===== src/rtl/mmss_countdown_timer_pkg.sv =====
// Shared types and constants for the MM:SS countdown timer.
// State encoding plus BCD digit limits.
package mmss_countdown_timer_pkg;

  typedef enum logic [1:0] {
    ST_IDLE  = 2'd0,
    ST_RUN   = 2'd1,
    ST_PAUSE = 2'd2,
    ST_DONE  = 2'd3
  } state_t;

  localparam int BCD_W = 4;

  localparam logic [BCD_W-1:0] SEC_TENS_MAX = 4'd5;
  localparam logic [BCD_W-1:0] DIGIT_MAX    = 4'd9;

endpackage


===== src/rtl/mmss_countdown_timer_digit.sv =====
// One BCD down-counting digit with parallel load.
// Wraps 0 -> MAX and flags a borrow to the next digit up.
module bcd_down_digit
  import mmss_countdown_timer_pkg::*;
#(
  parameter logic [BCD_W-1:0] MAX = 4'd9
) (
  input  logic             clk,
  input  logic             rst,
  input  logic             en,
  input  logic             ld,
  input  logic [BCD_W-1:0] ld_val,
  output logic [BCD_W-1:0] q,
  output logic             borrow
);

  // digit register: load wins over count
  always_ff @(posedge clk) begin
    if (rst) begin
      q <= '0;
    end else if (ld) begin
      q <= ld_val;
    end else if (en) begin
      q <= (q == '0) ? MAX : q - 1'b1;
    end
  end

  // borrow out when this digit wraps
  always_comb begin
    borrow = en && (q == '0);
  end

endmodule


===== src/rtl/mmss_countdown_timer.sv =====
// MM:SS countdown timer: prescaler, control FSM,
// load validation, reload register and expiry detect.
module mmss_countdown_timer
  import mmss_countdown_timer_pkg::*;
#(
  parameter int TICK_DIV     = 50_000_000,
  parameter int RELOAD_MODE  = 0,
  parameter int MAX_MIN_TENS = 5
) (
  input  logic        clk,
  input  logic        rst,
  input  logic        load,
  input  logic [15:0] load_val,
  input  logic        start,
  input  logic        pause,
  output logic [3:0]  sec_unit,
  output logic [3:0]  sec_tens,
  output logic [3:0]  min_unit,
  output logic [3:0]  min_tens,
  output logic        running,
  output logic        finished,
  output logic        done,
  output logic        load_err
);

  localparam int PW = $clog2(TICK_DIV);
  localparam logic [PW-1:0] P_TOP = PW'(TICK_DIV - 1);
  localparam logic [3:0] MT_MAX = 4'(MAX_MIN_TENS);

  state_t state, state_nx;

  logic [PW-1:0] presc;
  logic [15:0]   reload_reg;
  logic [15:0]   value;
  logic [15:0]   digit_val;
  logic [3:0]    bor;

  logic ld_ok, ld_good, ld_bad;
  logic tick, step, at_one, expire;
  logic start_ok, go_run, restart;
  logic digit_ld;
  logic fin_q, err_q;

  // decode of the current cycle's requests
  always_comb begin
    value    = {min_tens, min_unit, sec_tens, sec_unit};
    ld_ok    = (load_val[3:0]   <= DIGIT_MAX)
            && (load_val[7:4]   <= SEC_TENS_MAX)
            && (load_val[11:8]  <= DIGIT_MAX)
            && (load_val[15:12] <= MT_MAX);
    ld_good  = load && ld_ok;
    ld_bad   = load && !ld_ok;
    tick     = (state == ST_RUN) && (presc == P_TOP);
    step     = tick && !load && !pause;
    at_one   = (value == 16'h0001);
    expire   = step && at_one;
    start_ok = start && !load;
    go_run   = start_ok && (state == ST_IDLE)
            && (value != 16'h0000);
    restart  = start_ok && (state == ST_DONE)
            && (reload_reg != 16'h0000);
    // bor[3] only fires on an underflow from 00:00;
    // reload rather than show a wrapped value
    digit_ld = ld_good || restart || bor[3]
            || (expire && (RELOAD_MODE != 0));
    digit_val = ld_good ? load_val : reload_reg;
  end

  bcd_down_digit #(.MAX(DIGIT_MAX)) u_su (
    .clk    (clk),
    .rst    (rst),
    .en     (step),
    .ld     (digit_ld),
    .ld_val (digit_val[3:0]),
    .q      (sec_unit),
    .borrow (bor[0])
  );

  bcd_down_digit #(.MAX(SEC_TENS_MAX)) u_st (
    .clk    (clk),
    .rst    (rst),
    .en     (bor[0]),
    .ld     (digit_ld),
    .ld_val (digit_val[7:4]),
    .q      (sec_tens),
    .borrow (bor[1])
  );

  bcd_down_digit #(.MAX(DIGIT_MAX)) u_mu (
    .clk    (clk),
    .rst    (rst),
    .en     (bor[1]),
    .ld     (digit_ld),
    .ld_val (digit_val[11:8]),
    .q      (min_unit),
    .borrow (bor[2])
  );

  bcd_down_digit #(.MAX(MT_MAX)) u_mt (
    .clk    (clk),
    .rst    (rst),
    .en     (bor[2]),
    .ld     (digit_ld),
    .ld_val (digit_val[15:12]),
    .q      (min_tens),
    .borrow (bor[3])
  );

  // seconds prescaler; holds while paused or on a rejected load
  always_ff @(posedge clk) begin
    if (rst) begin
      presc <= '0;
    end else if (ld_good || go_run || restart) begin
      presc <= '0;
    end else if (state == ST_RUN && !load && !pause) begin
      presc <= tick ? '0 : presc + 1'b1;
    end
  end

  // reload value and registered pulses
  always_ff @(posedge clk) begin
    if (rst) begin
      reload_reg <= '0;
      fin_q      <= 1'b0;
      err_q      <= 1'b0;
    end else begin
      if (ld_good) begin
        reload_reg <= load_val;
      end
      fin_q <= expire;
      err_q <= ld_bad;
    end
  end

  // state register
  always_ff @(posedge clk) begin
    if (rst) begin
      state <= ST_IDLE;
    end else begin
      state <= state_nx;
    end
  end

  // next-state logic
  always_comb begin
    state_nx = state;
    if (ld_good) begin
      state_nx = ST_IDLE;
    end else if (!load) begin
      unique case (state)
        ST_IDLE: begin
          if (go_run) state_nx = ST_RUN;
        end
        ST_RUN: begin
          if (pause) begin
            state_nx = ST_PAUSE;
          end else if (expire && RELOAD_MODE == 0) begin
            state_nx = ST_DONE;
          end
        end
        ST_PAUSE: begin
          if (start) state_nx = ST_RUN;
        end
        ST_DONE: begin
          if (restart) state_nx = ST_RUN;
        end
        default: state_nx = ST_IDLE;
      endcase
    end
  end

  // status outputs, all from registers
  always_comb begin
    running  = (state == ST_RUN);
    done     = (state == ST_DONE);
    finished = fin_q;
    load_err = err_q;
  end

endmodule


===== config.mk =====
export PLATFORM = ihp-sg13g2
export DESIGN_NAME = mmss_countdown_timer
export DESIGN_NICKNAME = d
export VERILOG_FILES = /design/src/rtl/mmss_countdown_timer_pkg.sv /design/src/rtl/mmss_countdown_timer_digit.sv /design/src/rtl/mmss_countdown_timer.sv
export SDC_FILE = /design/constraint.sdc
export NUM_CORES = 1
export LEC_CHECK = 0
export BUFFER_PORTS_ARGS = -buffer_cell sg13g2_buf_2
export CAP_MARGIN = 20
export CORE_MARGIN = 20
export CORE_UTILIZATION = 40
export DETAILED_ROUTE_END_ITERATION = 7
export PLACE_DENSITY = 0.57
export SYNTH_ARGS = -nofsm -noshare
export SYNTH_HDL_FRONTEND = slang
export SYNTH_SLANG_ARGS = --single-unit
export TNS_END_PERCENT = 20

===== constraint.sdc =====
create_clock -name clk -period 1.6 [get_ports clk]
set_input_delay 0.16 -clock clk [delete_from_list [all_inputs] [get_ports clk]]
set_output_delay 0.16 -clock clk [all_outputs]
set_load 0.005 [all_outputs]

==> impl_metrics.tcl, run 1 <==
set metrics [dict create \
    layout_setup_ws_ps 39.7 \
    syn_inst 368 \
    grt_antenna_before_repair 0 \
    ios 41 \
    synth-xor-area-share_pct 6.42 \
    p_leak_uw 0.450 \
    clk_path_buf_depth 2 \
    grt_max_degree 17 \
    wl_per_cell_um 21.6 \
    clk_latency_ps 340 \
    grt_usage_pct 6.21 \
    final_cell_mix "tiehi (62), dfrbpq_1 (61), buf_1 (52), buf_2 (50), nor2_1 (47)" \
    min_path_type "in -> reg" \
    end_kind "register" \
    status "complete, but fails checks" \
    synth_comb_area_leader "simple AND/OR/NAND/NOR gates" \
    layout-drive-gt1-share_pct 16.1 \
    cp_max_fo 8 \
    critPathArrivalTime_ps 1780 \
    yosys.area.top_type "dfrbpq_1" \
    worst_slew_pin_slew_ps 312 \
    cp_top_family "simple AND/OR/NAND/NOR gates" \
    drv_slew 0 \
    hold_violations 0 \
    crit_chain "nand4_1 -> nor4_2 -> buf_2 -> nand3_1 -> o21ai_1 -> buf_4 -> mux2_1 -> a22oi_1 -> nor2_1" \
    synth-simple-area-share_pct 26.9 \
    clk_pin_slew_ps 30 \
    cts-buffers-inserted 17 \
    fin_nets 566 \
    die_w_um 164 \
    wl_metal3_um 5760 \
    placed_cell_area_mm2 0.00723 \
    cts-root-buf "buf_4" \
    drt_iter0_markers 135 \
    synth_compound_area_share_pct 8.88 \
    fp-row-count 31 \
    ys_seq_area_share_pct 49.8 \
    max-cap-violations 0 \
    min_period_ps 1560 \
    port_buffers 40 \
    synth.cell_area_mm2 0.00611 \
    clock-sinks 62 \
    slew_headroom_pct 87.5 \
    max_stage_delay_ps 210 \
    finalCritPeriodShare_pct 97.5 \
    antenna_left 0 \
    violations "fanout limit" \
    drv_fanout 1 \
    drc_errors 0 \
    core_area_mm2 0.0145 \
    synth_top_area_share_pct 49.8 \
    layout_commonest_cell "tiehi" \
    fin_skew_ps 10.2 \
    diodes 0 \
    area_delta_synth_final_pct 27.9 \
    grt_pass1_wl_um 18700 \
    grt_pass1_vias 3123 \
    initial_core_util_pct 42.2 \
    place_congestion 0.492 \
    muxShareOfSynthArea_pct 4.76 \
    pre_cts_ws_ps -37.9 \
    finalPower_uw 3500 \
    yosys-top-cells-area "dfrbpq_1 (50%), nor2_1 (5.7%), mux2_1 (4.8%)" \
    setup_viol 0 \
    globalRouteOverflowTotal 0 \
    ir_drop_mv 9.86 \
    netlist-cell-type-count 32 \
    drt-pass1-iter-count 4 \
    routed_wl_um 11800 \
    crit_slowest_cell "nor4_2" \
    rsz0062_at_grt "yes" \
    path_class "reg -> reg" \
    dr_wl_metal4_um 222 \
    via_per_inst 5.43 \
    r2r_start "presc[3]" \
    syn-mean-instance-area_um2 16.6 \
    fmax_mhz 641 \
    ys_warn_count 1 \
    nWellTaps 0 \
    htreeDepth 4 \
    startpoint "presc[3]" \
    wl_metal2_um 5770 \
    hpwl_um 9410 \
    utilization_pct 54.0 \
    hp-start "load_val[4]" \
    power.density_mw_per_mm2 448 \
    ys_seq_elements 62 \
    crit_buf_inv 2 \
    largest_reg_flops 26 \
    cp.required_ps 1820 \
    startpoint_type "register" \
    final_area_mm2 0.00781 \
    die_h_um 164 \
    num_vias 2960 \
    cts_tree "done" \
    whs_ps 17.3 \
    dieArea_mm2 0.0267 \
]
power by group:
part           internal (uW)  switching [uW]
combinational           78.0             112
clock                    756             432
sequential              2120            6.52
total                   2950             551
metal layers:
metal,track usage (%),share of wire (%),up-vias
Metal2,13.9,49,1300
Metal5,0,0,-
Metal4,0,1.9,0
Metal3,11.2,49,35
Metal1,-,-,1625
worst register-to-register path, stage by stage (launching register included):
cell and delay [ps]:
dfrbpq_2 200, nand4_1 170, nor4_2 210, buf_2 130, nand3_1 80, o21ai_1 190
buf_4 180, mux2_1 170, a22oi_1 80, nor2_1 40
area by class of cell:
type	count	area, um2
Clock buffer	17	392
Fill cell	834	6650
Sequential cell	62	3040
Clock inverter	2	10.9
Inverter	12	65.3
Multi-Input combinational cell	281	2920
Tie cell	62	450
Timing Repair Buffer	109	936
stage by stage:
step,TNS (ps),instances
2_1_floorplan,0,429
3_3_place_gp,-20.5,515
3_5_place_dp,-54.2,515
4_1_cts,0,537
5_1_grt,-678,545
6_report,0,545
cell usage after synthesis, drive strengths merged:
master,instances
a21o,2
a21oi,18
a221oi,3
a22oi,11
and2,19
and3,5
buf,12
dfrbpq,62
inv,12
mux2,16
nand2,31
nand2b,9
nand3,18
nand3b,1
nand4,8
nor2,48
nor2b,9
nor3,14
nor4,15
o21ai,21
or2,5
or3,1
tiehi,1
xnor2,13
xor2,14
kinds of logic (layout without fill, tap and decap cells):
| kind of cell | after synthesis | in the layout |
|---|---|---|
| AND/OR/NAND/NOR | 183 | 183 |
| flip-flops | 62 | 62 |
| AO/OA/AOI/OAI | 55 | 55 |
| XOR/XNOR | 27 | 27 |
| buffers and inverters | 24 | 140 |
| multiplexers | 16 | 16 |
| other | 1 | 62 |
final timing paths:
| kind | endpoint | cells after the start | slack (ps) |
|---|---|---|---|
| setup / recovery | u_st.q[2] | 9 | 40 |
| hold / removal | reload_reg[4] | 3 | 20 |
| setup reg to reg | u_st.q[2] | 9 | 40 |
| hold reg to reg | reload_reg[15] | 1 | 300 |
timing repair:
item / in CTS / in global routing
setup buffers: 1 / 8
pin swaps: 1 / 12
resized for setup: 2 / 15
hold endpoints to repair: 2 / 0
hold buffers: 2 / 0
endpoints found under the setup margin: 5 / 27
Power figures use the tool's default switching activity.
==> run 2: changes to the inputs <==
Settings changed: CORE_UTILIZATION 40 to 53, PLACE_DENSITY 0.57 to 0.74.
==> run 2 against run 1 <==
The run still ends with fanout limit unresolved. Routed wire length increased by 1.2%. Highest routed layer unchanged. Total power grew 0.20%. Cell area rose by 1.3%. Global-route usage up 1.3 points. Clock power hardly changed. Die area down 19%. Core utilization rose by 18 points. Sequential share of layout area shrank 0.41 points. Critical path type unchanged. Largest power group unchanged. Setup slack gained 70 ps. Sequential cell count is the same. Critical endpoint is now presc[22]. First-iteration DRC count up 33%.
==> impl_metrics.tcl, run 2 (synthesis gave the netlist of run 1 again) <==
set metrics [dict create \
    status "complete, but fails checks" \
    violations "fanout limit" \
    path_class "reg -> reg" \
    htreeDepth 4 \
    max_stage_delay_ps 180 \
    routed_wl_um 11900 \
    end_kind "register" \
    hpwl_um 9200 \
    core_area_mm2 0.0109 \
    wl_metal2_um 6130 \
    drt-pass1-iter-count 4 \
    drv_fanout 1 \
    fp-row-count 27 \
    die_w_um 147 \
    grt_antenna_before_repair 0 \
    num_vias 3063 \
    dieArea_mm2 0.0217 \
    whs_ps 14.3 \
    cts_tree "done" \
    setup_viol 0 \
    cp.required_ps 1810 \
    area_delta_synth_final_pct 29.5 \
    hold_violations 0 \
    max-cap-violations 0 \
    diodes 0 \
    slew_headroom_pct 87.2 \
    clk_latency_ps 330 \
    crit_buf_inv 3 \
    num-fill-cells 531 \
    cts-buffers-inserted 17 \
    place_congestion 0.485 \
    layout_setup_ws_ps 109 \
    port_buffers 40 \
    dr_wl_metal4_um 331 \
    fin_nets 575 \
    grt_max_degree 17 \
    finalCritPeriodShare_pct 93.2 \
    fin_skew_ps 7.32 \
    fmax_mhz 671 \
    layout_commonest_cell "buf_1" \
    grt_pass1_vias 3046 \
    final_cell_mix "buf_1 (63), tiehi (62), dfrbpq_1 (58), buf_2 (51), nor2_1 (46)" \
    wl_per_cell_um 21.5 \
    rsz0062_at_grt "yes" \
    power.density_mw_per_mm2 444 \
    antenna_left 0 \
    wl_metal3_um 5430 \
    critPathArrivalTime_ps 1700 \
    cpMostUsedCell "nor4_2" \
    drt_iter0_markers 180 \
    cts-root-buf "buf_4" \
    nWellTaps 0 \
    via_per_inst 5.53 \
    min_path_type "in -> reg" \
    placed_cell_area_mm2 0.00718 \
    p_leak_uw 0.227 \
    grt_pass1_wl_um 18300 \
    worst_slew_pin_slew_ps 321 \
    clk_pin_slew_ps 30 \
    ios 41 \
    grt_usage_pct 7.48 \
    cp_top_family "simple AND/OR/NAND/NOR gates" \
    drc_errors 0 \
    ir_drop_mv 14.9 \
    largest_reg_flops 26 \
    globalRouteOverflowTotal 0 \
    crit_slowest_cell "dfrbpq_1" \
    clk_path_buf_depth 2 \
    layout-drive-gt1-share_pct 17.0 \
    min_period_ps 1490 \
    clock-sinks 62 \
    cp_max_fo 4 \
    crit_chain "nand2b_2 -> buf_8 -> nor4_2 -> nand4_1 -> buf_2 -> nor4_2 -> buf_1 -> nand2_2 -> or2_1 -> a21oi_2" \
    startpoint_type "register" \
    die_h_um 147 \
    initial_core_util_pct 55.9 \
    drv_slew 0 \
    final_area_mm2 0.00791 \
    pre_cts_ws_ps 5.76 \
]
==> run 2: worst paths after layout <==
kind | start | to | slack (ps) | cells after the start
max reg2reg | state[1] | presc[22] | 110 | 10
min | rst | u_mt.q[1] | 10 | 2
max | state[1] | presc[22] | 110 | 10
min reg2reg | reload_reg[15] | reload_reg[15] | 300 | 1
==> run 2: repair_timing <==
item	4_1_cts	5_1_grt
setup buffers	1	24
endpoints found under the hold margin	1	0
resized for setup	0	20
pin swaps	1	10
hold buffers	1	0
gates cloned	0	0
endpoints found under the setup margin	4	34
==> run 2: routing by layer <==
layer   up-vias  global-route usage, %  share of wire [%]
Metal5        -                      0                  0
Metal4        0                      0                2.8
Metal3       66                   12.8                 46
Metal2     1358                   17.6                 52
Metal1     1639                      -                  -
==> run 2: layout make-up <==
cell class / count / area, um2 / area share (%)
Sequential cell: 62 / 3040 / 38.5
Multi-Input combinational cell: 281 / 2960 / 37.4
Timing Repair Buffer: 118 / 989 / 12.5
Tie cell: 62 / 450 / 5.69
Clock buffer: 17 / 392 / 4.96
Inverter: 12 / 65.3 / 0.826
Clock inverter: 2 / 10.9 / 0.138
==> run 2: metrics by stage <==
step	setup TNS (ps)	utilization, %	power [uW]	cells
6_report	0	72.4	3510	554
5_1_grt	-97.1	72.4	3610	554
4_1_cts	0	69.7	3510	530
3_5_place_dp	0	65.7	2320	509
3_3_place_gp	0	65.7	2320	509
2_1_floorplan	0	-	2250	429
==> run 2: power by group <==
group          internal [uW]  total (uW)  switching, uW
registers               2120        2120           6.35
clock network            756        1190            432
logic                   80.5         197            117
==> run 2: worst reg2reg max path: cells and delay by family (launching register included) <==
kind                   cells  stage delay, ps
buffers and inverters      3             340
AOI/OAI and AO/OA          1              60
DFF                        1             180
and+or+nand+nor            6             800
==> run 3: changes to the inputs <==
Settings changed: CORE_UTILIZATION 53 to 54, CTS_BUF_LIST from default to sg13g2_buf_2 sg13g2_buf_4 sg13g2_buf_8, PLACE_DENSITY 0.74 to 0.75.
==> run 3 against run 2 <==
The run ends with fanout limit, setup timing unresolved. Clock-buffer cell count unchanged. Maximum frequency down 10%. Combinational power down 3%. Non-clock buffer count down 17. Via count down 2.6%. Critical path type unchanged. Largest cell class unchanged. Largest power group unchanged. Highest routed layer unchanged.
==> impl_metrics.tcl, run 3 (synthesis gave the netlist of run 1 again) <==
set metrics [dict create \
    violations "fanout limit, setup timing" \
    min_period_ps 1660 \
    die_h_um 146 \
    cts-root-buf "buf_4" \
    setup_viol 6 \
    drv_fanout 1 \
    final_cell_mix "tiehi (62), dfrbpq_1 (58), buf_2 (50), nor2_1 (48), buf_1 (45)" \
    max_stage_delay_ps 230 \
    power.density_mw_per_mm2 451 \
    max-cap-violations 0 \
    crit_chain "nand4_1 -> nor4_2 -> buf_2 -> nand3_1 -> o21ai_1 -> buf_4 -> buf_1 -> buf_1 -> a21oi_1 -> a21oi_1" \
    ir_drop_mv 8.99 \
    final_area_mm2 0.00776 \
    fmax_mhz 603 \
    wl_per_cell_um 21.8 \
    drt-pass1-iter-count 4 \
    num-fill-cells 524 \
    cp_max_fo 7 \
    drt_iter0_markers 155 \
    dp.cells 508 \
    pre_cts_ws_ps -52.4 \
    grt_antenna_before_repair 0 \
    hpwl_um 9140 \
    finalCritPeriodShare_pct 104 \
    fin_nets 558 \
    end_kind "register" \
    core_area_mm2 0.0108 \
    layout_commonest_cell "tiehi" \
    startpoint_type "register" \
    critPathArrivalTime_ps 1860 \
    slew_headroom_pct 87.9 \
    grt_max_degree 17 \
    ios 41 \
    crit_buf_inv 4 \
    layout-drive-gt1-share_pct 16.6 \
    placed_cell_area_mm2 0.00718 \
    crit_slowest_cell "nor4_2" \
    drv_slew 0 \
    diodes 0 \
    layout_setup_ws_ps -59.0 \
    path_class "reg -> reg" \
    worst_slew_pin_slew_ps 303 \
    dieArea_mm2 0.0214 \
    drc_errors 0 \
    grt_usage_pct 7.58 \
    status "complete, but fails checks" \
    globalRouteOverflowTotal 0 \
    clk_pin_slew_ps 30 \
    fin_skew_ps 5.54 \
    p_leak_uw 0.232 \
    initial_core_util_pct 56.4 \
    antenna_left 0 \
    area_delta_synth_final_pct 27.2 \
    fp-row-count 27 \
    htreeDepth 4 \
    via_per_inst 5.55 \
    min_path_type "in -> reg" \
    rsz0062_at_grt "yes" \
    grt_pass1_vias 3068 \
    cp_top_family "simple AND/OR/NAND/NOR gates" \
    fin_cells 537 \
    num_vias 2982 \
    grt_pass1_wl_um 18300 \
    nWellTaps 0 \
    clk_path_buf_depth 2 \
    routed_wl_um 11700 \
    die_w_um 146 \
    cts_tree "done" \
    clock-sinks 62 \
    cts-buffers-inserted 17 \
    cp.required_ps 1810 \
    place_congestion 0.491 \
    largest_reg_flops 26 \
    clk_latency_ps 330 \
    port_buffers 40 \
    hold_violations 0 \
]
[run 3: worst paths after layout]
path / from / to / depth (start not counted) / slack [ps]
worst max register to register: presc[3] / u_mu.q[1] / 10 / -60
worst max-delay path: presc[3] / u_mu.q[1] / 10 / -60
worst min register to register: reload_reg[7] / reload_reg[7] / 1 / 300
worst min-delay path: load_val[4] / reload_reg[4] / 3 / 30
[run 3: routing by layer]
layer	global-route usage, %	up-vias	wire length (um)
Metal1	-	1601	-
Metal2	17.9	1329	5840
Metal3	13.0	52	5510
Metal4	0	0	371
Metal5	0	-	0
[run 3: what timing repair did]
action / 4_1_cts / 5_1_grt
hold buffers: 2 / 0
pin swaps: 0 / 14
setup endpoints to repair: 5 / 23
gates resized for setup: 2 / 20
hold endpoints to repair: 3 / 0
setup buffers: 0 / 8
[run 3: final cells by class]
| type | instances | area (um2) | area share, % |
|---|---|---|---|
| flip-flops and latches | 62 | 3040 | 39.2 |
| multi-input cells | 281 | 2910 | 37.5 |
| repair buffers | 101 | 889 | 11.5 |
| tie cells | 62 | 450 | 5.80 |
| clock buffers | 17 | 392 | 5.05 |
| inverters | 12 | 65.3 | 0.841 |
| clock inverters | 2 | 10.9 | 0.140 |
[run 3: worst register-to-register path, stage by stage (launching register included)]
cell and delay [ps]:
dfrbpq_2 200, nand4_1 180, nor4_2 230, buf_2 140, nand3_1 100, o21ai_1 190, buf_4 180, buf_1 100
buf_1 80, a21oi_1 60, a21oi_1 70
[run 3: per-stage QoR]
| stage | setup TNS, ps | total power [uW] | hold slack, ps | utilization (%) |
|---|---|---|---|---|
| finish | -163 | 3500 | 28.3 | 71.7 |
| floorplan | 0 | 2250 | 241 | - |
| CTS | 0 | 3520 | 9.65 | 70.4 |
| global placement | -37.5 | 2320 | 293 | 66.3 |
| detailed placement | -131 | 2320 | 288 | 66.3 |
| global route | -2010 | 3610 | 3.43 | 71.7 |
[run 3: power breakdown]
part	internal, uW	switching [uW]
clock	755	431
sequential	2120	6.65
combinational	78.4	112
